==> config.mk <==
export PLATFORM = ihp-sg13g2
export DESIGN_NAME = bus_addr_arb
export DESIGN_NICKNAME = d
export VERILOG_FILES = /design/src/rtl/bus_pkg.sv /design/src/rtl/rr_pick.sv /design/src/rtl/bus_addr_arb.sv
export SDC_FILE = /design/constraint.sdc
export NUM_CORES = 1
export LEC_CHECK = 0
export CORE_MARGIN = 20
export CORE_UTILIZATION = 54
export DETAILED_ROUTE_END_ITERATION = 12
export DONT_BUFFER_PORTS = 1
export PLACE_DENSITY = 0.76
export SETUP_SLACK_MARGIN = 0.3
export SLEW_MARGIN = 20
export SYNTH_ARGS = -nofsm -noshare
export SYNTH_HDL_FRONTEND = slang
export SYNTH_SLANG_ARGS = --single-unit
==> constraint.sdc <==
create_clock -name clk -period 0.9 [get_ports clk]
set_input_delay 0.045 -clock clk [delete_from_list [all_inputs] [get_ports clk]]
set_output_delay 0.045 -clock clk [all_outputs]
set_load 0.02 [all_outputs]
==> src/rtl/bus_pkg.sv <==
// Shared types and constants for the bus address arbiter.
package bus_pkg;
   localparam int CNT_W = 4;

   typedef enum logic {
      IDLE = 1'b0,
      WAIT = 1'b1
   } state_t;
endpackage

==> src/rtl/rr_pick.sv <==
// Combinational round-robin picker: first pending channel after last_grant.
module rr_pick
   import bus_pkg::*;
#(
   parameter int NCH = 4
) (
   input  logic [NCH-1:0]         pending,
   input  logic [$clog2(NCH)-1:0] last_grant,
   output logic [$clog2(NCH)-1:0] grant,
   output logic                   any
);
   localparam int SW = $clog2(NCH);

   function automatic logic [SW-1:0] wrap(input int base, input int off);
      return SW'((base + off) % NCH);
   endfunction

   // rot[0] is the channel just after last_grant, i.e. highest priority.
   logic [NCH-1:0] rot;
   for (genvar gi = 0; gi < NCH; gi++) begin : g_rot
      assign rot[gi] = pending[wrap(int'(last_grant), 1 + gi)];
   end

   always_comb begin
      grant = last_grant;
      for (int j = NCH - 1; j >= 0; j--) begin
         if (rot[j]) grant = wrap(int'(last_grant), 1 + j);
      end
   end

   assign any = |pending;
endmodule

==> src/rtl/bus_addr_arb.sv <==
// Round-robin arbiter steering a shared mux bus: after each grant it waits
// DELAY settle cycles, then captures a one- or two-word address and acks.
module bus_addr_arb
   import bus_pkg::*;
#(
   parameter int             NCH      = 4,
   parameter int             DW       = 16,
   parameter int             DELAY    = 1,
   parameter logic [NCH-1:0] TWO_WORD = {{(NCH-1){1'b0}}, 1'b1}
) (
   input  logic                   clk,
   input  logic                   rst_n,
   input  logic [NCH-1:0]         req,
   input  logic [DW-1:0]          bus,
   output logic                   sel_vld,
   output logic [$clog2(NCH)-1:0] sel_ch,
   output logic                   sel_wd,
   output logic [2*DW-1:0]        addr,
   output logic [NCH-1:0]         ack
);
   localparam int              SW      = $clog2(NCH);
   localparam logic [CNT_W-1:0] DLY_CNT = CNT_W'(DELAY);

   state_t           state;
   logic [NCH-1:0]   pending;
   logic [NCH-1:0]   take;
   logic [SW-1:0]    last_grant;
   logic [SW-1:0]    grant;
   logic [CNT_W-1:0] cnt;
   logic             wd;
   logic             any;

   rr_pick #(.NCH(NCH)) u_pick (
      .pending    (pending),
      .last_grant (last_grant),
      .grant      (grant),
      .any        (any)
   );

   always_comb begin
      take = '0;
      if (state == IDLE && any) take[grant] = 1'b1;
   end

   assign sel_wd = wd;

   always_ff @(posedge clk or negedge rst_n) begin
      if (!rst_n) begin
         state      <= IDLE;
         pending    <= '0;
         cnt        <= '0;
         wd         <= 1'b0;
         sel_vld    <= 1'b0;
         sel_ch     <= '0;
         addr       <= '0;
         ack        <= '0;
         last_grant <= SW'(NCH - 1);
      end else begin
         ack <= '0;
         // A new request on the granting edge survives the clear.
         pending <= (pending & ~take) | req;
         case (state)
            IDLE: begin
               wd <= 1'b0;
               if (any) begin
                  sel_vld    <= 1'b1;
                  sel_ch     <= grant;
                  last_grant <= grant;
                  cnt        <= DLY_CNT;
                  state      <= WAIT;
               end else begin
                  sel_vld <= 1'b0;
               end
            end
            WAIT: begin
               if (cnt != '0) begin
                  cnt <= cnt - 1'b1;
               end else if (!wd) begin
                  addr[DW-1:0] <= bus;
                  if (TWO_WORD[sel_ch]) begin
                     wd  <= 1'b1;
                     cnt <= DLY_CNT;
                  end else begin
                     addr[2*DW-1:DW] <= '0;
                     ack[sel_ch]     <= 1'b1;
                     state           <= IDLE;
                  end
               end else begin
                  addr[2*DW-1:DW] <= bus;
                  ack[sel_ch]     <= 1'b1;
                  state           <= IDLE;
               end
            end
            default: state <= IDLE;
         endcase
      end
   end
endmodule
==> insert_results.sql, run 1 <==
INSERT INTO impl_metrics (metric_group, metric, value, unit) VALUES
('status', 'status', 'complete, but fails checks', ''),
('logic_synthesis', 'postSynthNetCount', '235', ''),
('route', 'final_antenna_net_count', '0', ''),
('power_and_ir_drop', 'totalPowerFinal', '9090', 'µW'),
('min_path', 'hold_path.class', 'in2async', ''),
('cts', 'clk_sink_count', '51', ''),
('route', 'drt_pre_antenna_iters', '4', ''),
('route', 'vias', '1815', ''),
('critical_path', 'timing.critical_path.required', '0.99', 'ns'),
('job', 'max_cap_violation_count', '0', ''),
('route', 'vias_per_cell', '6.41', ''),
('critical_path', 'worstPathArrival', '1.01', 'ns'),
('power_and_ir_drop', 'max-vdd-ir-drop', '10.0', 'mV'),
('cts', 'clk_transition_reported_paths', '0.05', 'ns'),
('cts', 'cts_hold_buf', '19', ''),
('timing', 'timing_max_transition_violations_final', '0', ''),
('timing', 'tightestPinTransition', '0.207', 'ns'),
('critical_path', 'crit_type', 'reg2reg', ''),
('logic_synthesis', 'synthesis.yosys.warnings', '1', ''),
('critical_path', 'critical_path.startpoint_type', 'flop', ''),
('layout', 'nets', '300', ''),
('route', 'routed_wirelength', '8480', 'µm'),
('cts', 'cts_tree', 'done', ''),
('timing', 'fanout_violations', '0', ''),
('die', 'die_area', '15700', 'µm²'),
('cts', 'clockBufferDepth', '2', ''),
('grt', 'grt_util_all_layers', '7.38', '%'),
('grt', 'grtUsagemetal3', '10.1', '%'),
('cts', 'cts_inserted_buffers', '9', ''),
('route', 'drt_drc_violations_left', '0', ''),
('die', 'initial_utilization', '58.3', '%'),
('logic_synthesis', 'sequential_cell_area_fraction_in_the_yosys_report', '63.9', '%'),
('layout', 'post_route_cells_drive_above_1_share', '30.0', '%'),
('critical_path', 'cp_endpoint_kind', 'flop', ''),
('timing', 'max_freq', '1090', 'MHz'),
('timing', 'layout_min_cycle_time', '0.918', 'ns'),
('grt', 'most_used_routing_layer_in_global_routing', 'Metal2', ''),
('grt', 'initial_antenna_violation_count', '0', ''),
('placed_design', 'post-dp-hpwl', '5670', 'µm'),
('grt', 'grt_start_max_net_pins', '52', ''),
('timing', 'final.setup_skew', '0.00568', 'ns'),
('logic_synthesis', 'post_synth_num_cell_types', '28', ''),
('die', 'chip_width', '125', 'µm'),
('timing', 'timing.slew.headroom', '91.8', '%'),
('layout', 'num_antenna_cells', '0', ''),
('power_and_ir_drop', 'power.leakage', '0.151', 'µW'),
('logic_synthesis', 'yosysTopAreaCellShare', '63.9', '%'),
('cts', 'ctsRootBufferMaster', 'buf_4', ''),
('critical_path', 'timing.reg2reg.worst_path_depth', '5', ''),
('logic_synthesis', 'postSynthCellCount', '213', ''),
('timing', 'tns', '-0.0639', 'ns'),
('route', 'post_drt_wl_per_cell', '30.0', 'µm'),
('grt', 'grt_use_metal4', '0', '%'),
('power_and_ir_drop', 'power_density', '1810', 'nW/µm²'),
('status', 'failed_checks', 'negative hold slack, negative setup slack', ''),
('timing', 'final.hold.worst_slack', '-0.0837', 'ns'),
('grt', 'global_route.overflow_total', '0', ''),
('placed_design', 'port_buffers', '0', ''),
('timing', 'rsz0062_at_grt', 'yes', ''),
('layout', 'area.growth.synth_to_final', '28.2', '%'),
('logic_synthesis', 'syn-mean-instance-area', '18.4', 'µm²'),
('layout', 'layout_utilization', '74.8', '%'),
('timing', 'layout_setup_ws', '-0.0182', 'ns'),
('timing', 'final-setup-viol-count', '9', ''),
('die', 'die_h', '125', 'µm'),
('grt', 'grt_use_metal2', '20.7', '%'),
('logic_synthesis', 'netlist_top_cells_area', 'dfrbpq_1 64%, o21ai_1 8.3%, nand2_1 7.1%', ''),
('critical_path', 'worst-path-max-fanout', '8', ''),
('die', 'io_pins', '62', ''),
('timing', 'final-hold-violation-count', '53', ''),
('die', 'cell_row_count', '21', ''),
('die', 'floorplan.tapcells', '0', ''),
('logic_synthesis', 'post-synth-top-area-cell', 'dfrbpq_1', ''),
('critical_path', 'ff2ff_setup_slack', '-0.02', 'ns'),
('placed_design', 'gp_congestion', '0.535', ''),
('grt', 'grt_pass1_vias', '1754', ''),
('route', 'drt-initial-drc-count', '142', ''),
('timing', 'final.period_utilization', '102', '%'),
('grt', 'first_pass_grt_wire_length', '12600', 'µm'),
('die', 'coreArea', '6710', 'µm²'),
('cts', 'htreeDepth', '3', ''),
('logic_synthesis', 'syn-cell-area', '3910', 'µm²'),
('cts', 'insertion_delay', '0.23', 'ns'),
('logic_synthesis', 'ffs_latches_synth', '51', '');
## what timing repair did
action,4_1_cts,5_1_grt
gates resized for setup,36,31
setup endpoints to repair,54,54
setup buffers,9,9
hold endpoints to repair,87,53
pin swaps,18,17
## critical path, stage by stage (launching register included)
cell      delay [ns]
dfrbpq_2        0.19
nor2_2          0.10
nand4_1         0.13
buf_4           0.15
buf_8           0.10
o21ai_1         0.10
## registers in the layout, summed over array words and instances (netlist names)
register / cells
ack: 4
addr: 32
cnt: 4
last_grant: 2
pending: 4
sel_ch: 2
sel_vld: 1
sel_wd: 1
state: 1
## report_power, final
part / internal (µW) / switching, µW / total, µW
Sequential: 4430 / 931 / 5360
Combinational: 1430 / 1400 / 2830
Clock: 411 / 494 / 905
Total: 6260 / 2830 / 9090
## per-layer routing
layer / routed length (µm) / vias to the layer above / share of wire (%)
Metal5: 0 / - / 0
Metal4: 399 / 0 / 4.7
Metal2: 4860 / 851 / 57
Metal3: 3220 / 80 / 38
Metal1: - / 884 / -
## placed cells by master (no fill, tap or decap), types with 4 or more instances in the layout
cell           count
dlygate4sd3_1     19
buf_1             23
nor2_2             6
buf_2              7
o21ai_1           36
nand3_1            4
a21oi_2            5
buf_4             12
buf_8             12
dfrbpq_2          12
nand2_2           21
nor2_1             6
a21oi_1            5
or2_1              5
dfrbpq_1          39
inv_1             28
nand2_1           18
## path summary, 6_finish.rpt
path,start,to
worst min register to register,cnt[1]$_DFFE_PN0P_,cnt[1]$_DFFE_PN0P_
worst max register to register,cnt[2]$_DFFE_PN0P_,addr[2]$_DFFE_PN0P_
min in group clk,bus[6],addr[22]$_DFFE_PN0P_
worst max-delay path,cnt[2]$_DFFE_PN0P_,addr[2]$_DFFE_PN0P_
max in group asynchronous,rst_n,pending[3]$_DFF_PN0_
worst min-delay path,rst_n,cnt[0]$_DFFE_PN0P_
## cells in the mapped netlist, drive strengths merged
| cell | n |
|---|---|
| a21o | 3 |
| a21oi | 10 |
| a22oi | 1 |
| and2 | 4 |
| and3 | 3 |
| and4 | 1 |
| buf | 8 |
| dfrbpq | 51 |
| inv | 23 |
| mux2 | 3 |
| nand2 | 39 |
| nand3 | 4 |
| nand3b | 1 |
| nand4 | 2 |
| nor2 | 12 |
| nor2b | 1 |
| nor3 | 3 |
| nor4 | 2 |
| o21ai | 36 |
| or2 | 5 |
| or3 | 1 |
## cells by family (layout without fill, tap and decap cells)
family	after synthesis	after routing	synth area share [%]
and+or+nand+nor	78	78	17.0
DFF	51	51	63.9
AOI/OAI and AO/OA	50	50	11.9
buffers and inverters	31	101	5.75
muxes	3	3	1.44
## final cells by class
type / count / area [µm²]
clock buffer: 11 / 145
clock inverter: 5 / 27.2
fill: 250 / 1690
inverter: 23 / 125
multi-input combinational: 131 / 1340
sequential: 51 / 2520
timing repair buffer: 62 / 853
## metrics by stage
stage / worst slack [ns] / std cells / area, µm² / hold WS, ns
floorplan: 0.0517 / 213 / 4020 / 0.142
global placement: 0.0347 / 230 / 4080 / 0.160
detailed placement: -0.0167 / 230 / 4080 / 0.158
CTS: 0.0181 / 274 / 4790 / -0.0687
global route: -0.0696 / 283 / 5010 / -0.0951
finish: -0.0182 / 283 / 5010 / -0.0837
Note: power is estimated with default switching activity, not from simulation.
==> inputs of run 2 (changes only) <==
--- a/config.mk
+++ b/config.mk
@@ -6,10 +6,10 @@
 export NUM_CORES = 1
 export LEC_CHECK = 0
 export CORE_MARGIN = 20
-export CORE_UTILIZATION = 54
+export CORE_UTILIZATION = 55
 export DETAILED_ROUTE_END_ITERATION = 12
 export DONT_BUFFER_PORTS = 1
-export PLACE_DENSITY = 0.76
+export PLACE_DENSITY = 0.74
 export SETUP_SLACK_MARGIN = 0.3
 export SLEW_MARGIN = 20
 export SYNTH_ARGS = -nofsm -noshare
==> constraint.sdc (replaced) <==
create_clock -name clk -period 1 [get_ports clk]
set_input_delay 0.05 -clock clk [delete_from_list [all_inputs] [get_ports clk]]
set_output_delay 0.05 -clock clk [all_outputs]
set_load 0.02 [all_outputs]
==> run 2 against run 1 <==
Compared with the run above:
- the run ends with negative hold slack unresolved
- die area is 1.2% lower
- sequential cell count unchanged
- routed wire length increased by 0.61%
- worst hold slack worse by 0.0011 ns
- cell area up 0.36%
- sequential share of layout area decreased by 0.15 points
- largest cell class unchanged
- largest power group unchanged
- highest routed layer unchanged
==> insert_results.sql, run 2 (synthesis results as in run 1) <==
INSERT INTO impl_metrics (metric_group, metric, value, unit) VALUES
('cts', 'htreeDepth', '3', ''),
('critical_path', 'worst-path-max-fanout', '6', ''),
('route', 'post_drt_wl_per_cell', '30.1', 'µm'),
('grt', 'first_pass_grt_wire_length', '12400', 'µm'),
('grt', 'grt_util_all_layers', '7.23', '%'),
('critical_path', 'worstReg2RegStart', 'cnt[2]$_DFFE_PN0P_', ''),
('power_and_ir_drop', 'power.net_switching', '2550', 'µW'),
('cts', 'clk_transition_reported_paths', '0.05', 'ns'),
('placed_design', 'place_inst', '220', ''),
('power_and_ir_drop', 'max-vdd-ir-drop', '10.4', 'mV'),
('route', 'drt_drc_violations_left', '0', ''),
('grt', 'initial_antenna_violation_count', '0', ''),
('placed_design', 'gp_congestion', '0.525', ''),
('critical_path', 'cp_endpoint_kind', 'flop', ''),
('timing', 'tightestPinTransition', '0.210', 'ns'),
('route', 'vias_per_cell', '6.28', ''),
('layout', 'post_route_cells_drive_above_1_share', '31.4', '%'),
('critical_path', 'critical_path.startpoint_type', 'flop', ''),
('timing', 'timing_max_transition_violations_final', '0', ''),
('cts', 'ctsRootBufferMaster', 'buf_4', ''),
('route', 'drt_pre_antenna_iters', '4', ''),
('critical_path', 'worstPathArrival', '1.04', 'ns'),
('grt', 'grt_start_max_net_pins', '52', ''),
('route', 'routed_wirelength', '8530', 'µm'),
('timing', 'max_freq', '1060', 'MHz'),
('layout', 'layout_common_cells', '38 x dfrbpq_1, 36 x o21ai_1, 28 x inv_1', ''),
('timing', 'rsz0062_at_grt', 'yes', ''),
('die', 'cell_row_count', '21', ''),
('grt', 'grt_pass1_vias', '1735', ''),
('layout', 'num_antenna_cells', '0', ''),
('power_and_ir_drop', 'comb_power_share', '31.1', '%'),
('critical_path', 'timing.rr.end', 'addr[16]$_DFFE_PN0P_', ''),
('power_and_ir_drop', 'clkPwrFrac', '10.0', '%'),
('critical_path', 'timing.reg2reg.worst_path_depth', '5', ''),
('status', 'failed_checks', 'negative hold slack', ''),
('power_and_ir_drop', 'switching_share', '31.2', '%'),
('timing', 'final.setup_skew', '0.00456', 'ns'),
('route', 'final_antenna_net_count', '0', ''),
('layout', 'layout_utilization', '75.5', '%'),
('layout', 'commonest_non_fill_non_tap_cell_in_the_layout', 'dfrbpq_1', ''),
('layout', 'nets', '300', ''),
('timing', 'final.period_utilization', '94.3', '%'),
('power_and_ir_drop', 'power.share.sequential', '58.9', '%'),
('job', 'max_cap_violation_count', '0', ''),
('min_path', 'hold_path.class', 'in2async', ''),
('timing', 'final.hold.worst_slack', '-0.0848', 'ns'),
('die', 'io_pins', '62', ''),
('route', 'detail_route.wirelength.metal2', '5110', 'µm'),
('power_and_ir_drop', 'power.leakage', '0.148', 'µW'),
('layout', 'layout.cells.non_filler', '283', ''),
('cts', 'cts_inserted_buffers', '9', ''),
('route', 'routed-wl-metal4', '152', 'µm'),
('timing', 'layout_min_cycle_time', '0.943', 'ns'),
('route', 'metal3RoutedLength', '3270', 'µm'),
('route', 'drt-initial-drc-count', '126', ''),
('cts', 'insertion_delay', '0.23', 'ns'),
('die', 'die_h', '124', 'µm'),
('critical_path', 'timing.critical_path.required', '1.09', 'ns'),
('layout', 'largest_reg_flops', '32', ''),
('power_and_ir_drop', 'power_density', '1630', 'nW/µm²'),
('status', 'status', 'complete, but fails checks', ''),
('die', 'die_area', '15500', 'µm²'),
('placed_design', 'post-dp-hpwl', '5530', 'µm'),
('timing', 'final-hold-violation-count', '51', ''),
('critical_path', 'crit_type', 'reg2reg', ''),
('timing', 'timing.slew.headroom', '91.6', '%'),
('route', 'top_layer_used', 'Metal4', ''),
('cts', 'cts_tree', 'done', ''),
('die', 'initial_utilization', '58.7', '%'),
('grt', 'global_route.overflow_total', '0', ''),
('die', 'floorplan.tapcells', '0', ''),
('layout', 'max_flop_register', 'addr', ''),
('power_and_ir_drop', 'p_int', '5630', 'µW'),
('die', 'coreArea', '6670', 'µm²'),
('route', 'vias', '1778', ''),
('placed_design', 'port_buffers', '0', ''),
('layout', 'area.growth.synth_to_final', '28.6', '%'),
('timing', 'final-setup-viol-count', '0', ''),
('critical_path', 'ff2ff_setup_slack', '0.06', 'ns'),
('cts', 'clk_sink_count', '51', ''),
('timing', 'fanout_violations', '0', ''),
('die', 'chip_width', '124', 'µm'),
('cts', 'clockBufferDepth', '2', '');
## run 2: cell count changes in the layout (fill, tap and decap cells not counted), moves of 2 or more
cell and delta:
nand2_2 -2, buf_2 +4, a21oi_2 +3, buf_8 -3, buf_1 -3, a21oi_1 -3
nand2_1 +2
## run 2: how the worst max path moves through the flow
stage	startpoint	to	slack, ns	cells past startpoint
2_1_floorplan	sel_ch[0]$_DFFE_PN0P_	cnt[0]$_DFFE_PN0P_	0.15	5
3_3_place_gp	cnt[2]$_DFFE_PN0P_	addr[1]$_DFFE_PN0P_	0.07	6
3_5_place_dp	cnt[3]$_DFFE_PN0P_	addr[29]$_DFFE_PN0P_	-0.01	6
4_1_cts	cnt[0]$_DFFE_PN0P_	addr[29]$_DFFE_PN0P_	0.12	7
5_1_grt	cnt[1]$_DFFE_PN0P_	addr[8]$_DFFE_PN0P_	0.02	5
6_report	cnt[2]$_DFFE_PN0P_	addr[16]$_DFFE_PN0P_	0.06	5
## run 2: through the flow
stage                     hold WS, ns  area, µm²  setup WS [ns]  TNS [ns]  power (µW)
after floorplan                 0.147       4020          0.152         0        5940
after global placement          0.163       4000         0.0668         0        6300
after detailed placement        0.167       4000        -0.0123   -0.0123        6390
after CTS                     -0.0605       4800          0.116         0        7700
after global routing          -0.0835       5030         0.0220         0        8540
final                         -0.0848       5030         0.0570         0        8180
## run 2: per-layer routing
metal	track usage, %	vias up
Metal1	-	883
Metal2	20.8	853
Metal3	9.57	42
Metal4	0	0
Metal5	0	-
## run 2: cell type report
class / instances / area [µm²]
flip-flops and latches: 51 / 2520
fillers: 241 / 1640
multi-input cells: 131 / 1350
repair buffers: 62 / 858
clock buffers: 11 / 145
inverters: 23 / 125
clock inverters: 5 / 27.2
## run 2: timing repair
action	4_1_cts	5_1_grt
endpoints found under the setup margin	51	52
hold buffers	19	1
hold endpoints to repair	87	53
pin swaps	12	15
gates resized for setup	36	32
setup buffers	18	9
cloned	0	0
## run 2: critical path, stage by stage (launching register included)
cell and delay [ns]:
dfrbpq_2 0.20, nor2_2 0.11, and3_2 0.18, nand2_2 0.11
buf_8 0.11, o21ai_1 0.11
## run 2: power by group through the flow
stage                     Sequential, µW  Clock [µW]  Combinational (µW)
after floorplan                     4690           0                1260
after global routing                4900         905                2740
after CTS                           4820         835                2050
final                               4820         822                2540
after detailed placement            4870           0                1520
after global placement              4840           0                1460
==> inputs of run 3 (changes only) <==
--- a/config.mk
+++ b/config.mk
@@ -9,7 +9,7 @@
 export CORE_UTILIZATION = 55
 export DETAILED_ROUTE_END_ITERATION = 12
 export DONT_BUFFER_PORTS = 1
-export PLACE_DENSITY = 0.74
+export PLACE_DENSITY = 0.77
 export SETUP_SLACK_MARGIN = 0.3
 export SLEW_MARGIN = 20
 export SYNTH_ARGS = -nofsm -noshare
==> run 3 against run 2 <==
Compared with the run above:
- sequential power is essentially flat
- critical endpoint is now addr[15]$_DFFE_PN0P_
- the run still ends with negative hold slack unresolved
- fmax grew 3.5%
- count of clock-buffer cells in the layout is the same
==> insert_results.sql, run 3 (synthesis results as in run 1) <==
INSERT INTO impl_metrics (metric_group, metric, value, unit) VALUES
('cts', 'insertion_delay', '0.23', 'ns'),
('power_and_ir_drop', 'totalPowerFinal', '7740', 'µW'),
('placed_design', 'gp_congestion', '0.519', ''),
('layout', 'layout.cells.non_filler', '276', ''),
('cts', 'clockBufferDepth', '2', ''),
('critical_path', 'path_common_cell', 'buf_4', ''),
('die', 'die_area', '15500', 'µm²'),
('timing', 'rsz0062_at_grt', 'yes', ''),
('die', 'io_pins', '62', ''),
('timing', 'final-hold-violation-count', '51', ''),
('placed_design', 'placed_cell_area', '3990', 'µm²'),
('critical_path', 'critical_path.startpoint_type', 'flop', ''),
('layout', 'largest_reg_flops', '32', ''),
('timing', 'final.hold.worst_slack', '-0.0821', 'ns'),
('layout', 'num_antenna_cells', '0', ''),
('cts', 'clk_sink_count', '51', ''),
('timing', 'tightestPinTransition', '0.186', 'ns'),
('power_and_ir_drop', 'power.leakage', '0.152', 'µW'),
('die', 'cell_row_count', '21', ''),
('timing', 'timing_max_transition_violations_final', '0', ''),
('placed_design', 'place_inst', '219', ''),
('placed_design', 'port_buffers', '0', ''),
('min_path', 'hold_path.class', 'in2async', ''),
('layout', 'layout.cell_area.non_filler', '4840', 'µm²'),
('timing', 'final.setup_skew', '0.00374', 'ns'),
('timing', 'max_freq', '1100', 'MHz'),
('route', 'vias_per_cell', '6.38', ''),
('grt', 'grt_start_max_net_pins', '52', ''),
('power_and_ir_drop', 'max-vdd-ir-drop', '10.8', 'mV'),
('critical_path', 'worstPathArrival', '1.02', 'ns'),
('route', 'post_drt_wl_per_cell', '29.3', 'µm'),
('critical_path', 'cp_endpoint_kind', 'flop', ''),
('critical_path', 'timing.critical_path.required', '1.11', 'ns'),
('layout', 'nets', '293', ''),
('placed_design', 'post-dp-hpwl', '5440', 'µm'),
('timing', 'final.period_utilization', '91.1', '%'),
('job', 'max_cap_violation_count', '0', ''),
('layout', 'filler_cell_count', '274', ''),
('grt', 'global_route.overflow_total', '0', ''),
('layout', 'commonest_non_fill_non_tap_cell_in_the_layout', 'dfrbpq_1', ''),
('layout', 'ff_latch_area', '2520', 'µm²'),
('layout', 'area.growth.synth_to_final', '23.8', '%'),
('cts', 'cts_tree', 'done', ''),
('grt', 'first_pass_grt_wire_length', '12200', 'µm'),
('timing', 'tns', '0', 'ns'),
('critical_path', 'cp_slowest_cell', 'dfrbpq_2', ''),
('route', 'drt_drc_violations_left', '0', ''),
('die', 'initial_utilization', '58.7', '%'),
('route', 'routed_wirelength', '8080', 'µm'),
('cts', 'clk_transition_reported_paths', '0.05', 'ns'),
('die', 'chip_width', '124', 'µm'),
('critical_path', 'crit_type', 'reg2reg', ''),
('power_and_ir_drop', 'power_density', '1600', 'nW/µm²'),
('cts', 'ctsRootBufferMaster', 'buf_4', ''),
('timing', 'final-setup-viol-count', '0', ''),
('critical_path', 'worst-path-max-fanout', '8', ''),
('layout', 'multi_input_gate_area_in_the_final_layout', '1290', 'µm²'),
('grt', 'grt_pass1_vias', '1715', ''),
('cts', 'cts_hold_buf', '20', ''),
('route', 'drt_pre_antenna_iters', '4', ''),
('grt', 'grt_util_all_layers', '7.17', '%'),
('timing', 'fanout_violations', '0', ''),
('grt', 'initial_antenna_violation_count', '0', ''),
('route', 'vias', '1761', ''),
('die', 'die_h', '124', 'µm'),
('layout', 'max_flop_register', 'addr', ''),
('cts', 'cts_inserted_buffers', '9', ''),
('layout', 'post_route_cells_drive_above_1_share', '26.4', '%'),
('timing', 'layout_min_cycle_time', '0.911', 'ns'),
('route', 'drt-initial-drc-count', '90', ''),
('die', 'floorplan.tapcells', '0', ''),
('layout', 'layout_common_cells', '37 x dfrbpq_1, 36 x o21ai_1, 31 x nand2_1', ''),
('critical_path', 'worstPathCellList', 'nor2_2, nand4_1, buf_4, buf_4, nand2_1, o21ai_1', ''),
('status', 'status', 'complete, but fails checks', ''),
('timing', 'timing.slew.headroom', '92.6', '%'),
('status', 'failed_checks', 'negative hold slack', ''),
('route', 'final_antenna_net_count', '0', ''),
('cts', 'htreeDepth', '3', ''),
('critical_path', 'timing.critical_path.slowest_cell_delay', '0.20', 'ns'),
('die', 'coreArea', '6670', 'µm²');
## run 3: stage by stage
step | util [%] | setup WS, ns
6_report | 72.7 | 0.0887
5_1_grt | 72.7 | 0.0489
4_1_cts | 70.6 | 0.0901
3_5_place_dp | 59.8 | 0.0286
3_3_place_gp | 59.8 | 0.0949
2_1_floorplan | - | 0.152
## run 3: critical path: cells and delay by family (launching register included)
| family | cells | cell delay (ns) |
|---|---|---|
| buffers and inverters | 2 | 0.23 |
| AOI/OAI and AO/OA | 1 | 0.05 |
| and+or+nand+nor | 3 | 0.31 |
| DFF | 1 | 0.20 |
## run 3: final timing paths
path	start	to	slack [ns]	cells past startpoint
setup / recovery	cnt[3]$_DFFE_PN0P_	addr[15]$_DFFE_PN0P_	0.09	6
hold / removal	rst_n	sel_vld$_DFFE_PN0N_	-0.08	0
setup reg to reg	cnt[3]$_DFFE_PN0P_	addr[15]$_DFFE_PN0P_	0.09	6
hold reg to reg	cnt[1]$_DFFE_PN0P_	cnt[1]$_DFFE_PN0P_	0.32	2
max in group asynchronous	rst_n	pending[3]$_DFF_PN0_	1.04	0
min in group clk	req[3]	pending[3]$_DFF_PN0_	0.04	3
## run 3: what timing repair did
action,in CTS,in global routing
pin swaps,18,15
hold endpoints to repair,87,51
setup buffers,14,7
resized for setup,29,17
endpoints found under the setup margin,51,51
## run 3: cell type report
cell class                      instances  area share [%]
Sequential cell                        51            52.1
Inverter                               23            2.58
Timing Repair Buffer                   55            15.1
Clock inverter                          5           0.562
Multi-Input combinational cell        131            26.7
Clock buffer                           11            3.00
## run 3: power by group
group / internal [µW] / switching, µW
sequential: 3990 / 828
combinational: 1000 / 1110
clock: 369 / 440
## run 3: metal layers
layer | up-vias | wire, µm | track usage, %
Metal1 | 864 | - | -
Metal2 | 827 | 4420 | 19.5
Metal3 | 70 | 3290 | 10.3
Metal4 | 0 | 379 | 0
Metal5 | - | 0 | 0
